===== src/rtl/tt_mux_rr_scheduler_if.sv =====
// Request/data and grant/mux signals shared between the pin-side logic and the
// round-robin scheduler.
interface tt_mux_rr_scheduler_if;
    logic [3:0] req;
    logic [3:0] data_in;
    logic [1:0] sel;
    logic [3:0] grant;
    logic       valid;
    logic       data_out;
    logic       busy;

    modport master (
        output req, data_in,
        input  sel, grant, valid, data_out, busy
    );

    modport slave (
        input  req, data_in,
        output sel, grant, valid, data_out, busy
    );
endinterface


===== src/rtl/tt_mux_rr_scheduler.sv =====
// Round-robin scheduler sharing one 4:1 single-bit mux between four requesters,
// with bounded burst length and a mandatory dead cycle after every grant.
//
// state   | meaning
// IDLE    | no grant, arbitrating when ena = 1
// GRANT   | requester sel owns the mux, hold_cnt counts burst cycles
// GAP     | one dead cycle after a release, then back to IDLE
module tt_mux_rr_scheduler #(
    parameter int MAX_HOLD = 8
) (
    input  logic                        clk,
    input  logic                        rst_n,
    input  logic                        ena,
    tt_mux_rr_scheduler_if.slave        bus
);

    typedef enum logic [1:0] {
        S_IDLE  = 2'd0,
        S_GRANT = 2'd1,
        S_GAP   = 2'd2
    } state_t;

    localparam logic [3:0] HOLD_LAST = 4'(MAX_HOLD - 1);

    state_t     state_q, state_d;
    logic [1:0] sel_q, sel_d;
    logic [1:0] ptr_q, ptr_d;
    logic [3:0] hold_q, hold_d;
    logic [3:0] grant_q, grant_d;
    logic       win_found;
    logic [1:0] win_idx;
    logic [1:0] cand;

    // Scan from the highest offset down so the lowest offset from ptr wins.
    always_comb begin
        win_found = 1'b0;
        win_idx   = ptr_q;
        cand      = ptr_q;
        for (int i = 3; i >= 0; i--) begin
            cand = ptr_q + 2'(i);
            if (bus.req[cand]) begin
                win_found = 1'b1;
                win_idx   = cand;
            end
        end
    end

    always_comb begin
        state_d = state_q;
        sel_d   = sel_q;
        ptr_d   = ptr_q;
        hold_d  = hold_q;
        if (!ena) begin
            state_d = S_IDLE;
            hold_d  = 4'd0;
        end else begin
            case (state_q)
                S_IDLE: begin
                    if (win_found) begin
                        state_d = S_GRANT;
                        sel_d   = win_idx;
                        hold_d  = 4'd0;
                    end
                end
                S_GRANT: begin
                    if (!bus.req[sel_q] || (hold_q == HOLD_LAST)) begin
                        state_d = S_GAP;
                        ptr_d   = sel_q + 2'd1;
                        hold_d  = 4'd0;
                    end else begin
                        hold_d  = hold_q + 4'd1;
                    end
                end
                S_GAP:   state_d = S_IDLE;
                default: state_d = S_IDLE;
            endcase
        end
        grant_d = (state_d == S_GRANT) ? (4'b0001 << sel_d) : 4'b0000;
    end

    always_ff @(posedge clk) begin
        if (!rst_n) begin
            state_q <= S_IDLE;
            sel_q   <= 2'd0;
            ptr_q   <= 2'd0;
            hold_q  <= 4'd0;
            grant_q <= 4'd0;
        end else begin
            state_q <= state_d;
            sel_q   <= sel_d;
            ptr_q   <= ptr_d;
            hold_q  <= hold_d;
            grant_q <= grant_d;
        end
    end

    assign bus.sel      = sel_q;
    assign bus.grant    = grant_q;
    assign bus.valid    = (state_q == S_GRANT);
    assign bus.busy     = (state_q != S_IDLE);
    assign bus.data_out = (state_q == S_GRANT) ? bus.data_in[sel_q] : 1'b0;

endmodule


===== src/flat_wrapper.sv =====
// flat-port wrapper written by rule: the top's interface ports become plain ports
module tt_mux_rr_scheduler_flat 
#(
    parameter int MAX_HOLD = 8
)
  (clk, rst_n, ena, bus_req, bus_data_in, bus_sel, bus_grant, bus_valid, bus_data_out, bus_busy);
  tt_mux_rr_scheduler_if bus_i ();
  input  logic clk;
  input  logic rst_n;
  input  logic ena;
  input wire logic [$bits(bus_i.req)-1:0] bus_req;
  input wire logic [$bits(bus_i.data_in)-1:0] bus_data_in;
  output wire logic [$bits(bus_i.sel)-1:0] bus_sel;
  output wire logic [$bits(bus_i.grant)-1:0] bus_grant;
  output wire logic [$bits(bus_i.valid)-1:0] bus_valid;
  output wire logic [$bits(bus_i.data_out)-1:0] bus_data_out;
  output wire logic [$bits(bus_i.busy)-1:0] bus_busy;
  assign bus_i.req = bus_req;
  assign bus_i.data_in = bus_data_in;
  assign bus_sel = bus_i.sel;
  assign bus_grant = bus_i.grant;
  assign bus_valid = bus_i.valid;
  assign bus_data_out = bus_i.data_out;
  assign bus_busy = bus_i.busy;
  tt_mux_rr_scheduler #(.MAX_HOLD(MAX_HOLD)) u_core (.clk(clk), .rst_n(rst_n), .ena(ena), .bus(bus_i));
endmodule

===== config.mk =====
export PLATFORM = asap7
export DESIGN_NAME = tt_mux_rr_scheduler_flat
export DESIGN_NICKNAME = d
export VERILOG_FILES = /design/src/rtl/tt_mux_rr_scheduler_if.sv /design/src/rtl/tt_mux_rr_scheduler.sv /design/src/flat_wrapper.sv
export SDC_FILE = /design/constraint.sdc
export NUM_CORES = 1
export LEC_CHECK = 0
export ABC_CLOCK_PERIOD_IN_PS = 260
export BUFFER_PORTS_ARGS = -buffer_cell BUFx2_ASAP7_75t_R
export CAP_MARGIN = 10
export CORE_UTILIZATION = 49
export CORNER = TC
export CTS_CLUSTER_DIAMETER = 40
export DETAILED_ROUTE_END_ITERATION = 10
export PLACE_DENSITY = 0.76
export SLEW_MARGIN = 25
export SYNTH_ARGS = -nofsm -noshare
export SYNTH_HDL_FRONTEND = slang
export SYNTH_SLANG_ARGS = --single-unit
export TNS_END_PERCENT = 5

===== constraint.sdc =====
# times in ps, capacitances in fF
create_clock -name clk -period 260 [get_ports clk]
set_clock_uncertainty 5 [all_clocks]
set_input_delay 13 -clock clk [delete_from_list [all_inputs] [get_ports clk]]
set_output_delay 13 -clock clk [all_outputs]
set_load 3 [all_outputs]

==> metrics.md, run 1 <==
| Metric | Value |
|---|---|
| Critical path's slowest cell | `DFFHQNx1` |
| CP Launch Point | `u_core.bus.sel[1]` |
| Combinational power share | `29.7%` |
| Crit-path max FO | `3` |
| Buffers on Ports | `19` |
| Cell Rows | `19` |
| CTS Buf Count | `3` |
| Fmax | `3830 MHz` |
| Root Buffer | `BUFx2` |
| Int Power | `0.109 mW` |
| Leakage | `15.6 nW` |
| Antenna cells | `0` |
| NumNets Final | `153` |
| R2r startpoint | `u_core.bus.sel[1]` |
| Die height | `7.25 um` |
| Clock group share of total power | `26.1%` |
| Final worst slack | `-0.901 ps` |
| WHS | `6.88 ps` |
| GRT overflow | `0` |
| Initial core utilization | `50.9%` |
| Final-report max-slew violation count | `0` |
| Most frequent cells in the layout | `BUFx2, DFFHQNx1, INVx1, BUFx3, NAND2x1` |
| Final hold violations | `0` |
| Via density | `6.12` |
| Netlist Area Pre-Place | `13.5 um^2` |
| Pre-CTS WS | `1.78 ps` |
| Area growth syn-to-layout | `25.8%` |
| Syn Nets | `121` |
| Violated checks | `negative setup slack` |
| Total Routing Usage GR | `6.66%` |
| Crit Path Class | `reg2out` |
| Hold Crit Class | `in2reg` |
| Hold-fix buffers at CTS | `0` |
| Top-Level Pins | `20` |
| Drt pass-1 iters | `3` |
| Pin count of the biggest net entering global routing | `9` |
| Clk buf depth | `2` |
| Arrival @ worst endpoint | `243 ps` |
| Clock-pin slew on the worst setup and hold paths | `28 ps` |
| Vias in the first global route | `1048` |
| Die width | `7.25 um` |
| Global-route wire length before repair | `438 um` |
| Final period util | `100%` |
| Reg2reg setup slack | `1 ps` |
| Hold Path Origin | `rst_n` |
| Max-Cap Viols | `0` |
| Seq/Total Area, Yosys | `30.2%` |
| Dpl hpwl | `215 um` |
| Worst Tran Pin Value | `52.5 ps` |
| Syn Area/Cell | `0.123 um^2` |
| Slowest stage delay, CP | `57 ps` |
| Syn Inst Count | `110` |
| Worst setup EP type | `output pin` |
| Critical path, cell by cell | `BUFx3, AND2x4, AO21x1, OR2x2, OA211x2, BUFx6f` |
| Die area | `52.6 um^2` |
| Sink Count | `14` |
| Worst skew pair latency | `44 ps` |
| #FFs+latches synth | `14` |
| Starting DRT DRC Count | `11` |
| Most common cell after layout, fill and taps aside | `BUFx2` |
| CTS tree | `done` |
| GPL Wtd Cong | `0.530` |
| Sequential power share | `44.2%` |
| Antenna-violating nets left | `0` |
| NetSw | `0.0484 mW` |
| RSZ-0062 raised after global routing | `true` |
| Crit start category | `register` |
| Distinct cell type count after synthesis | `30` |
| Fin crit period | `261 ps` |
| Status | `complete, but fails checks` |
| Synth warn | `1` |
| CTS H-tree lvls | `1` |
| Fin Setup TNS | `-0.901 ps` |
| # DRC | `0` |
| Slew HR | `83.6%` |
| Pwr/cell area | `9250 nW/um^2` |
| Vias | `1096` |
| FILL cells | `155` |
| CP required | `242 ps` |
| Total Wirelength | `265 um` |
| Peak VDD IR | `3500 uV` |
| Layout cell share with drive strength beyond 1 | `46.8%` |
| Routed length per instance | `1.48 um` |
| Core Area | `26.6 um^2` |
| Sw frac | `30.8%` |
| Final setup fails | `1` |
## synthesized netlist by cell type, drive strengths merged
| library cell | n | area share [%] |
|---|---|---|
| DFFHQN | 14 | 30 |
| NAND3 | 1 | 1.2 |
| OA31 | 3 | 4.8 |
| OR3 | 5 | 3.2 |
| INV | 14 | 4.7 |
| OAI21 | 3 | 2.6 |
| AND4 | 4 | 3.3 |
| AO21 | 8 | 5.3 |
| NAND2 | 11 | 7.5 |
| OAI22 | 1 | 1.1 |
| OR2 | 1 | 0.65 |
| OA211 | 5 | 4.3 |
| AND3 | 4 | 2.6 |
| NOR2 | 5 | 3.2 |
| NOR3 | 1 | 1.2 |
| AND2 | 8 | 5.2 |
| XNOR2 | 1 | 1.2 |
| OA22 | 1 | 1.1 |
| OA21 | 3 | 2.3 |
| BUF | 5 | 4.6 |
| AOI21 | 4 | 3.4 |
| AO32 | 1 | 0.86 |
| OR4 | 7 | 5.4 |
## cell type report
class,count,area [um^2],share of cell area [%]
clock buffers,4,0.335,1.97
inverters,14,0.642,3.77
multi-input cells,77,8.25,48.5
flip-flops and latches,14,4.08,24.0
well taps,38,1.11,6.51
repair buffers,32,2.60,15.3
## routing by layer
layer | GRT usage, % | wire, um | vias to the layer above
M7 | 0 | 0 | -
M6 | 0 | 0 | 0
M5 | 2.41 | 7 | 0
M4 | 2.52 | 25 | 12
M3 | 13.6 | 133 | 57
M2 | 13.9 | 98 | 581
M1 | - | - | 446
## state kept, by name, indices dropped and copies added, names as in the netlist
name and count:
u_core.state_q 2, u_core.bus.grant 4, u_core.ptr_q 2, u_core.bus.sel 2, u_core.hold_q 4
## path summary, 6_finish.rpt
| path | end | depth (start not counted) |
|---|---|---|
| worst max-delay path | bus_data_out | 6 |
| worst max register to register | u_core.bus.grant[3] | 6 |
| worst min-delay path | u_core.bus.sel[0] | 3 |
| worst min register to register | u_core.hold_q[3] | 1 |
## stage by stage
stage               instances  power (mW)  instance area, um^2  util, %
global route              179       0.163                 17.0     64.0
CTS                       179       0.158                 17.0     63.8
global placement          173       0.117                 16.4     61.5
finish                    179       0.157                 17.0     64.0
detailed placement        173       0.117                 16.4     61.5
floorplan                 110       0.105                 13.5        -
## critical path, delay by kind of cell (launching register included)
kind,cells,cell delay (ps)
AO/OA/AOI/OAI,2,57
AND/OR/NAND/NOR,2,40
buffers and inverters,2,45
flip-flops,1,57
## cells by family (layout without fill, tap and decap cells)
| family | count (synthesis) | after routing | share of synthesized area [%] |
|---|---|---|---|
| buf+inv | 19 | 50 | 9.38 |
| xor+xnor | 1 | 1 | 1.19 |
| compound gates | 29 | 29 | 25.8 |
| flops | 14 | 14 | 30.2 |
| simple gates | 47 | 47 | 33.5 |
## repair_timing
item | in CTS | in global routing
endpoints found under the setup margin | 1 | 4
setup buffers | 2 | 0
resized for setup | 3 | 1
pin swaps | 0 | 3
## power groups by stage
stage	clock (mW)	sequential, mW	combinational (mW)
6_report	0.0411	0.0696	0.0467
3_5_place_dp	0	0.0726	0.0447
4_1_cts	0.0417	0.0696	0.0463
2_1_floorplan	0	0.0726	0.0327
3_3_place_gp	0	0.0725	0.0441
5_1_grt	0.0442	0.0697	0.0486
Note: power is estimated with default switching activity, not from simulation.
==> inputs of run 2 (changes only) <==
ABC_CLOCK_PERIOD_IN_PS = 298   (was 260)
CORE_UTILIZATION = 55   (was 49)
PLACE_DENSITY = 0.8   (was 0.76)
clock period = 298 ps   (was 260 ps; I/O delays follow)
==> run 2 against run 1 <==
Net effect:
- the flow now finishes without violations
- sequential power fell by 11%
- utilization rose by 1.8 points
- count of clock-buffer cells in the layout fell by 1
- register-to-register slack improved by 20 ps
- critical endpoint unchanged
- highest routed layer unchanged
==> metrics.md, run 2 (synthesized netlist as in run 1, its figures left out) <==
| Metric | Value |
|---|---|
| Peak VDD IR | `3440 uV (-1.8%)` |
| Worst Tran Pin Value | `73.5 ps (+21.0 ps)` |
| CTS H-tree lvls | `1 (unchanged)` |
| Layout cell share with drive strength beyond 1 | `41.1% (-5.7 points)` |
| Hold Crit Class | `in2reg` |
| Routed length per instance | `1.45 um (-2.2%)` |
| Core Area | `23.9 um^2 (-10%)` |
| Worst skew pair latency | `42 ps (-2 ps)` |
| Most common cell after layout, fill and taps aside | `BUFx2` |
| NumNets Final | `142 (-7.2%)` |
| Clock-pin slew on the worst setup and hold paths | `24 ps (-4 ps)` |
| Busiest grt layer | `M2` |
| Status | `finished, final reports clean` |
| Vias in the first global route | `984 (-6.1%)` |
| Final non-filler cell area | `15.7 um^2 (-7.6%)` |
| Leakage | `13.1 nW (-16%)` |
| Cell Rows | `18 (-1)` |
| Placed inst area | `15.4 um^2 (-5.7%)` |
| Antenna cells | `0 (unchanged)` |
| Min-Delay Path Depth | `3 (unchanged)` |
| RSZ-0062 raised after global routing | `false` |
| Global-route wire length before repair | `392 um (-11%)` |
| GPL Wtd Cong | `0.492 (-7.3%)` |
| M3 GRT Util | `12.5% (-1.0 points)` |
| Slew HR | `77.0% (-6.6 points)` |
| Initial core utilization | `56.7% (+5.8 points)` |
| Most frequent cells in the layout | `BUFx2, DFFHQNx1, INVx1, NAND2x1, AND2x2` |
| Die height | `6.96 um (-4.1%)` |
| Pin count of the biggest net entering global routing | `10 (+1)` |
| Dpl hpwl | `197 um (-8.6%)` |
| Hold EP | `u_core.bus.sel[0]` |
| Antenna-violating nets left | `0 (unchanged)` |
| CTS Buf Count | `3 (unchanged)` |
| Final period util | `93.9%` |
| Root Buffer | `BUFx2` |
| Crit start category | `register` |
| Total Wirelength | `239 um (-9.8%)` |
| Fin Setup TNS | `0 ps (+0.901 ps)` |
| Worst setup EP type | `output pin` |
| Crit Path Class | `reg2out` |
| Final Power | `0.124 mW (-21%)` |
| R2r startpoint | `u_core.bus.sel[1]` |
| Top-Level Pins | `20 (unchanged)` |
| # Post-CTS Setup Buffers | `0 (-2)` |
| Final hold violations | `0 (unchanged)` |
| Reg2Reg Capture Point | `u_core.bus.grant[3]` |
| Crit-path max FO | `9 (+6)` |
| CP required | `278 ps (+36 ps)` |
| Fin crit period | `280 ps` |
| Die width | `6.96 um (-4.1%)` |
| Fmax | `3580 MHz` |
| CTS tree | `done` |
| Via density | `6.22 (+1.6%)` |
| M4 usage | `2.47% (-0.052 points)` |
| Arrival @ worst endpoint | `260 ps (+17 ps)` |
| Drt pass-1 iters | `2 (-1)` |
| Clk buf depth | `2 (unchanged)` |
| Pwr/cell area | `7890 nW/um^2 (-15%)` |
| Max-Cap Viols | `0 (unchanged)` |
| Starting DRT DRC Count | `9 (-2)` |
| Pre-CTS WS | `21.4 ps (+19.7 ps)` |
| Final-report max-slew violation count | `0 (unchanged)` |
| # DRC | `0 (unchanged)` |
| Worst R2R Path Depth | `5 (-1)` |
| Dpl cells | `161 (-6.9%)` |
| Area growth syn-to-layout | `16.2%` |
| Vias | `1026 (-6.4%)` |
| Final setup fails | `0 (-1)` |
| Buffers on Ports | `19 (unchanged)` |
| Die area | `48.4 um^2 (-8.0%)` |
| Reg2reg setup slack | `21 ps (+20 ps)` |
| Total Routing Usage GR | `6.22% (-0.43 points)` |
| Hold Path Origin | `rst_n` |
| Sink Count | `14 (unchanged)` |
| GRT overflow | `0 (unchanged)` |
| GRT M2 Usage | `12.6% (-1.3 points)` |
| Final worst slack | `18.3 ps (+19.2 ps)` |
| Non-Filler Instances | `165 (-7.8%)` |
==> run 2: changes by cell type in the layout (fill, tap and decap cells not counted), sizes merged <==
| cell | previous run | this run |
|---|---|---|
| BUF | 36 | 24 |
==> run 2: area by class of cell <==
class | count | area (um^2)
multi-input combinational | 77 | 8.18
timing repair buffer | 21 | 1.55
tap | 36 | 1.05
sequential | 14 | 4.08
fill | 141 | 8.16
clock buffer | 3 | 0.219
inverter | 14 | 0.642
==> run 2: through the flow <==
step           hold WS [ps]  utilization, %
2_1_floorplan          13.1               -
3_3_place_gp           43.3            64.6
3_5_place_dp           43.7            64.6
4_1_cts                12.0            65.8
5_1_grt                12.0            65.8
6_report               12.2            65.8
==> run 2: repair_timing <==
item                                   4_1_cts  5_1_grt
gates resized for setup                      0        0
hold buffers                                 1        0
endpoints found under the hold margin        3        0
==> run 2: layer usage <==
| layer | wire length, um | share of wire, % |
|---|---|---|
| M7 | 0 | 0 |
| M2 | 91 | 38 |
| M6 | 0 | 0 |
| M4 | 20 | 8.4 |
| M5 | 8 | 3.3 |
| M3 | 118 | 49 |
==> run 2: critical path, stage by stage, from the launching register on <==
cell and delay, ps:
DFFHQNx1 81, AND2x2 36, AO21x1 21, OR2x2 21, OA211x2 34, BUFx2 25
==> run 2: worst max path at each step <==
stage | from | endpoint | slack [ps] | depth (start not counted)
after global routing | u_core.bus.sel[1] | bus_data_out | 10 | 5
after global placement | u_core.bus.sel[1] | u_core.bus.grant[1] | 28 | 5
final | u_core.bus.sel[1] | bus_data_out | 18 | 5
after floorplan | u_core.bus.sel[0] | u_core.bus.grant[1] | 34 | 6
after CTS | u_core.bus.sel[1] | bus_data_out | 18 | 5
after detailed placement | u_core.bus.sel[1] | u_core.bus.grant[3] | 21 | 5
==> run 2: power by group <==
group / switching (mW) / internal (mW)
Sequential: 0.00280 / 0.0588
Clock: 0.0168 / 0.0104
Combinational: 0.0189 / 0.0163
Total: 0.0384 / 0.0855
==> inputs of run 3 (changes only) <==
MAX_ROUTING_LAYER = M5   (was default)
==> run 3 against run 2 <==
Net effect:
- largest power group unchanged
- largest cell class unchanged
- critical endpoint unchanged
- sequential share of layout area unchanged
- routed wire length down 0.42%
- combinational power about the same
- register-to-register slack about the same
- design area unchanged
- cell count unchanged
- first-iteration DRC count up 89%
- die area unchanged
- power about the same
==> metrics.md, run 3 (synthesized netlist as in run 1, its figures left out) <==
| Metric | Value |
|---|---|
| CTS tree | `done` |
| Final period util | `93.7% (-0.16 points)` |
| Crit start category | `register` |
| Pin count of the biggest net entering global routing | `10 (unchanged)` |
| GRT overflow | `0 (unchanged)` |
| Buffers on Ports | `19 (unchanged)` |
| Layout cell share with drive strength beyond 1 | `41.1% (unchanged)` |
| Die height | `6.96 um (unchanged)` |
| Die width | `6.96 um (unchanged)` |
| Worst setup EP type | `output pin` |
| Clk buf depth | `2 (unchanged)` |
| Starting DRT DRC Count | `17 (+8)` |
| Status | `finished, final reports clean` |
| CTS H-tree lvls | `1 (unchanged)` |
| # Post-CTS Setup Buffers | `0 (unchanged)` |
| Routed length per instance | `1.44 um (-0.42%)` |
| RSZ-0062 raised after global routing | `false` |
| Sink Count | `14 (unchanged)` |
| Area growth syn-to-layout | `16.2% (unchanged)` |
| Via density | `6.12 (-1.6%)` |
| Fin crit period | `279 ps (-0.484 ps)` |
| Arrival @ worst endpoint | `259 ps (about the same)` |
| Peak VDD IR | `3450 uV (+0.25%)` |
| Cell Rows | `18 (unchanged)` |
| Worst Tran Pin Value | `72.2 ps (-1.29 ps)` |
| CP required | `278 ps (about the same)` |
| Dpl hpwl | `197 um (unchanged)` |
| Pre-CTS WS | `21.4 ps (-0.0315 ps)` |
| Antenna-violating nets left | `0 (unchanged)` |
| Initial core utilization | `56.7% (unchanged)` |
| Fin Setup TNS | `0 ps (unchanged)` |
| Die area | `48.4 um^2 (unchanged)` |
| CTS Buf Count | `3 (unchanged)` |
| Max-Cap Viols | `0 (unchanged)` |
| Crit Path Class | `reg2out` |
| Slew HR | `77.4% (+0.40 points)` |
| Most frequent cells in the layout | `BUFx2, DFFHQNx1, INVx1, NAND2x1, AND2x2` |
| GPL Wtd Cong | `0.544 (+11%)` |
| Post-cts resize count | `0 (unchanged)` |
| Final worst slack | `18.8 ps (+0.484 ps)` |
| Final-report max-slew violation count | `0 (unchanged)` |
| WHS | `11.7 ps (-0.416 ps)` |
| Global-route wire length before repair | `392 um (unchanged)` |
| Reg2reg setup slack | `21 ps (about the same)` |
| Dpl cells | `161 (unchanged)` |
| # DRC | `0 (unchanged)` |
| Worst skew pair latency | `42 ps (about the same)` |
| Pwr/cell area | `7890 nW/um^2 (about the same)` |
| Fmax | `3580 MHz (+0.17%)` |
| Top-Level Pins | `20 (unchanged)` |
| Hold Crit Class | `in2reg` |
| Final setup fails | `0 (unchanged)` |
| Final hold violations | `0 (unchanged)` |
| Total Routing Usage GR | `8.11% (+1.9 points)` |
| Antenna cells | `0 (unchanged)` |
| Root Buffer | `BUFx2` |
| Non-Filler Instances | `165 (unchanged)` |
| NumNets Final | `142 (unchanged)` |
| Vias in the first global route | `983 (-0.10%)` |
| Drt pass-1 iters | `2 (unchanged)` |
| Crit-path max FO | `9 (unchanged)` |
| Hold-fix buffers at CTS | `1 (unchanged)` |
| Vias | `1010 (-1.6%)` |
| Leakage | `13.1 nW (unchanged)` |
| Core Area | `23.9 um^2 (unchanged)` |
| Total Wirelength | `238 um (-0.42%)` |
| Clock-pin slew on the worst setup and hold paths | `25 ps (about the same)` |
| Most common cell after layout, fill and taps aside | `BUFx2` |
## run 3: cell counts in the layout (fill, tap and decap cells not counted)
No cell type changed its count.
## run 3: worst paths after layout
path | startpoint | end | cells past startpoint
worst max-delay path | u_core.bus.sel[1] | bus_data_out | 5
worst min register to register | u_core.hold_q[3] | u_core.hold_q[3] | 1
worst max register to register | u_core.bus.sel[1] | u_core.bus.grant[3] | 5
worst min-delay path | rst_n | u_core.bus.sel[0] | 3
## run 3: worst max-delay path, stage by stage (launching register included)
cell	delay (ps)
DFFHQNx1	80
AND2x2	35
AO21x1	21
OR2x2	21
OA211x2	34
BUFx2	25
## run 3: power breakdown
| part | switching [mW] | internal, mW |
|---|---|---|
| registers | 0.00280 | 0.0588 |
| clock network | 0.0169 | 0.0105 |
| logic | 0.0188 | 0.0163 |
| total | 0.0385 | 0.0855 |
## run 3: final cells by class
class / count / area, um^2
clock buffer: 3 / 0.219
timing repair buffer: 21 / 1.55
sequential: 14 / 4.08
inverter: 14 / 0.642
fill: 141 / 8.16
tap: 36 / 1.05
multi-input combinational: 77 / 8.18
## run 3: stage by stage
step	utilization (%)	instance area, um^2	power [mW]
floorplan	-	13.5	0.0919
global placement	64.6	15.4	0.0983
detailed placement	64.6	15.4	0.0988
CTS	65.8	15.7	0.124
global route	65.8	15.7	0.127
finish	65.8	15.7	0.124
## run 3: per-layer routing
metal	wire length [um]	track usage (%)	share of wire (%)	vias up
M7	0	-	0	-
M6	0	-	0	0
M5	8	2.78	3.4	0
M4	16	1.53	6.7	10
M3	115	12.5	48	56
M2	97	13.5	41	521
M1	-	-	-	423
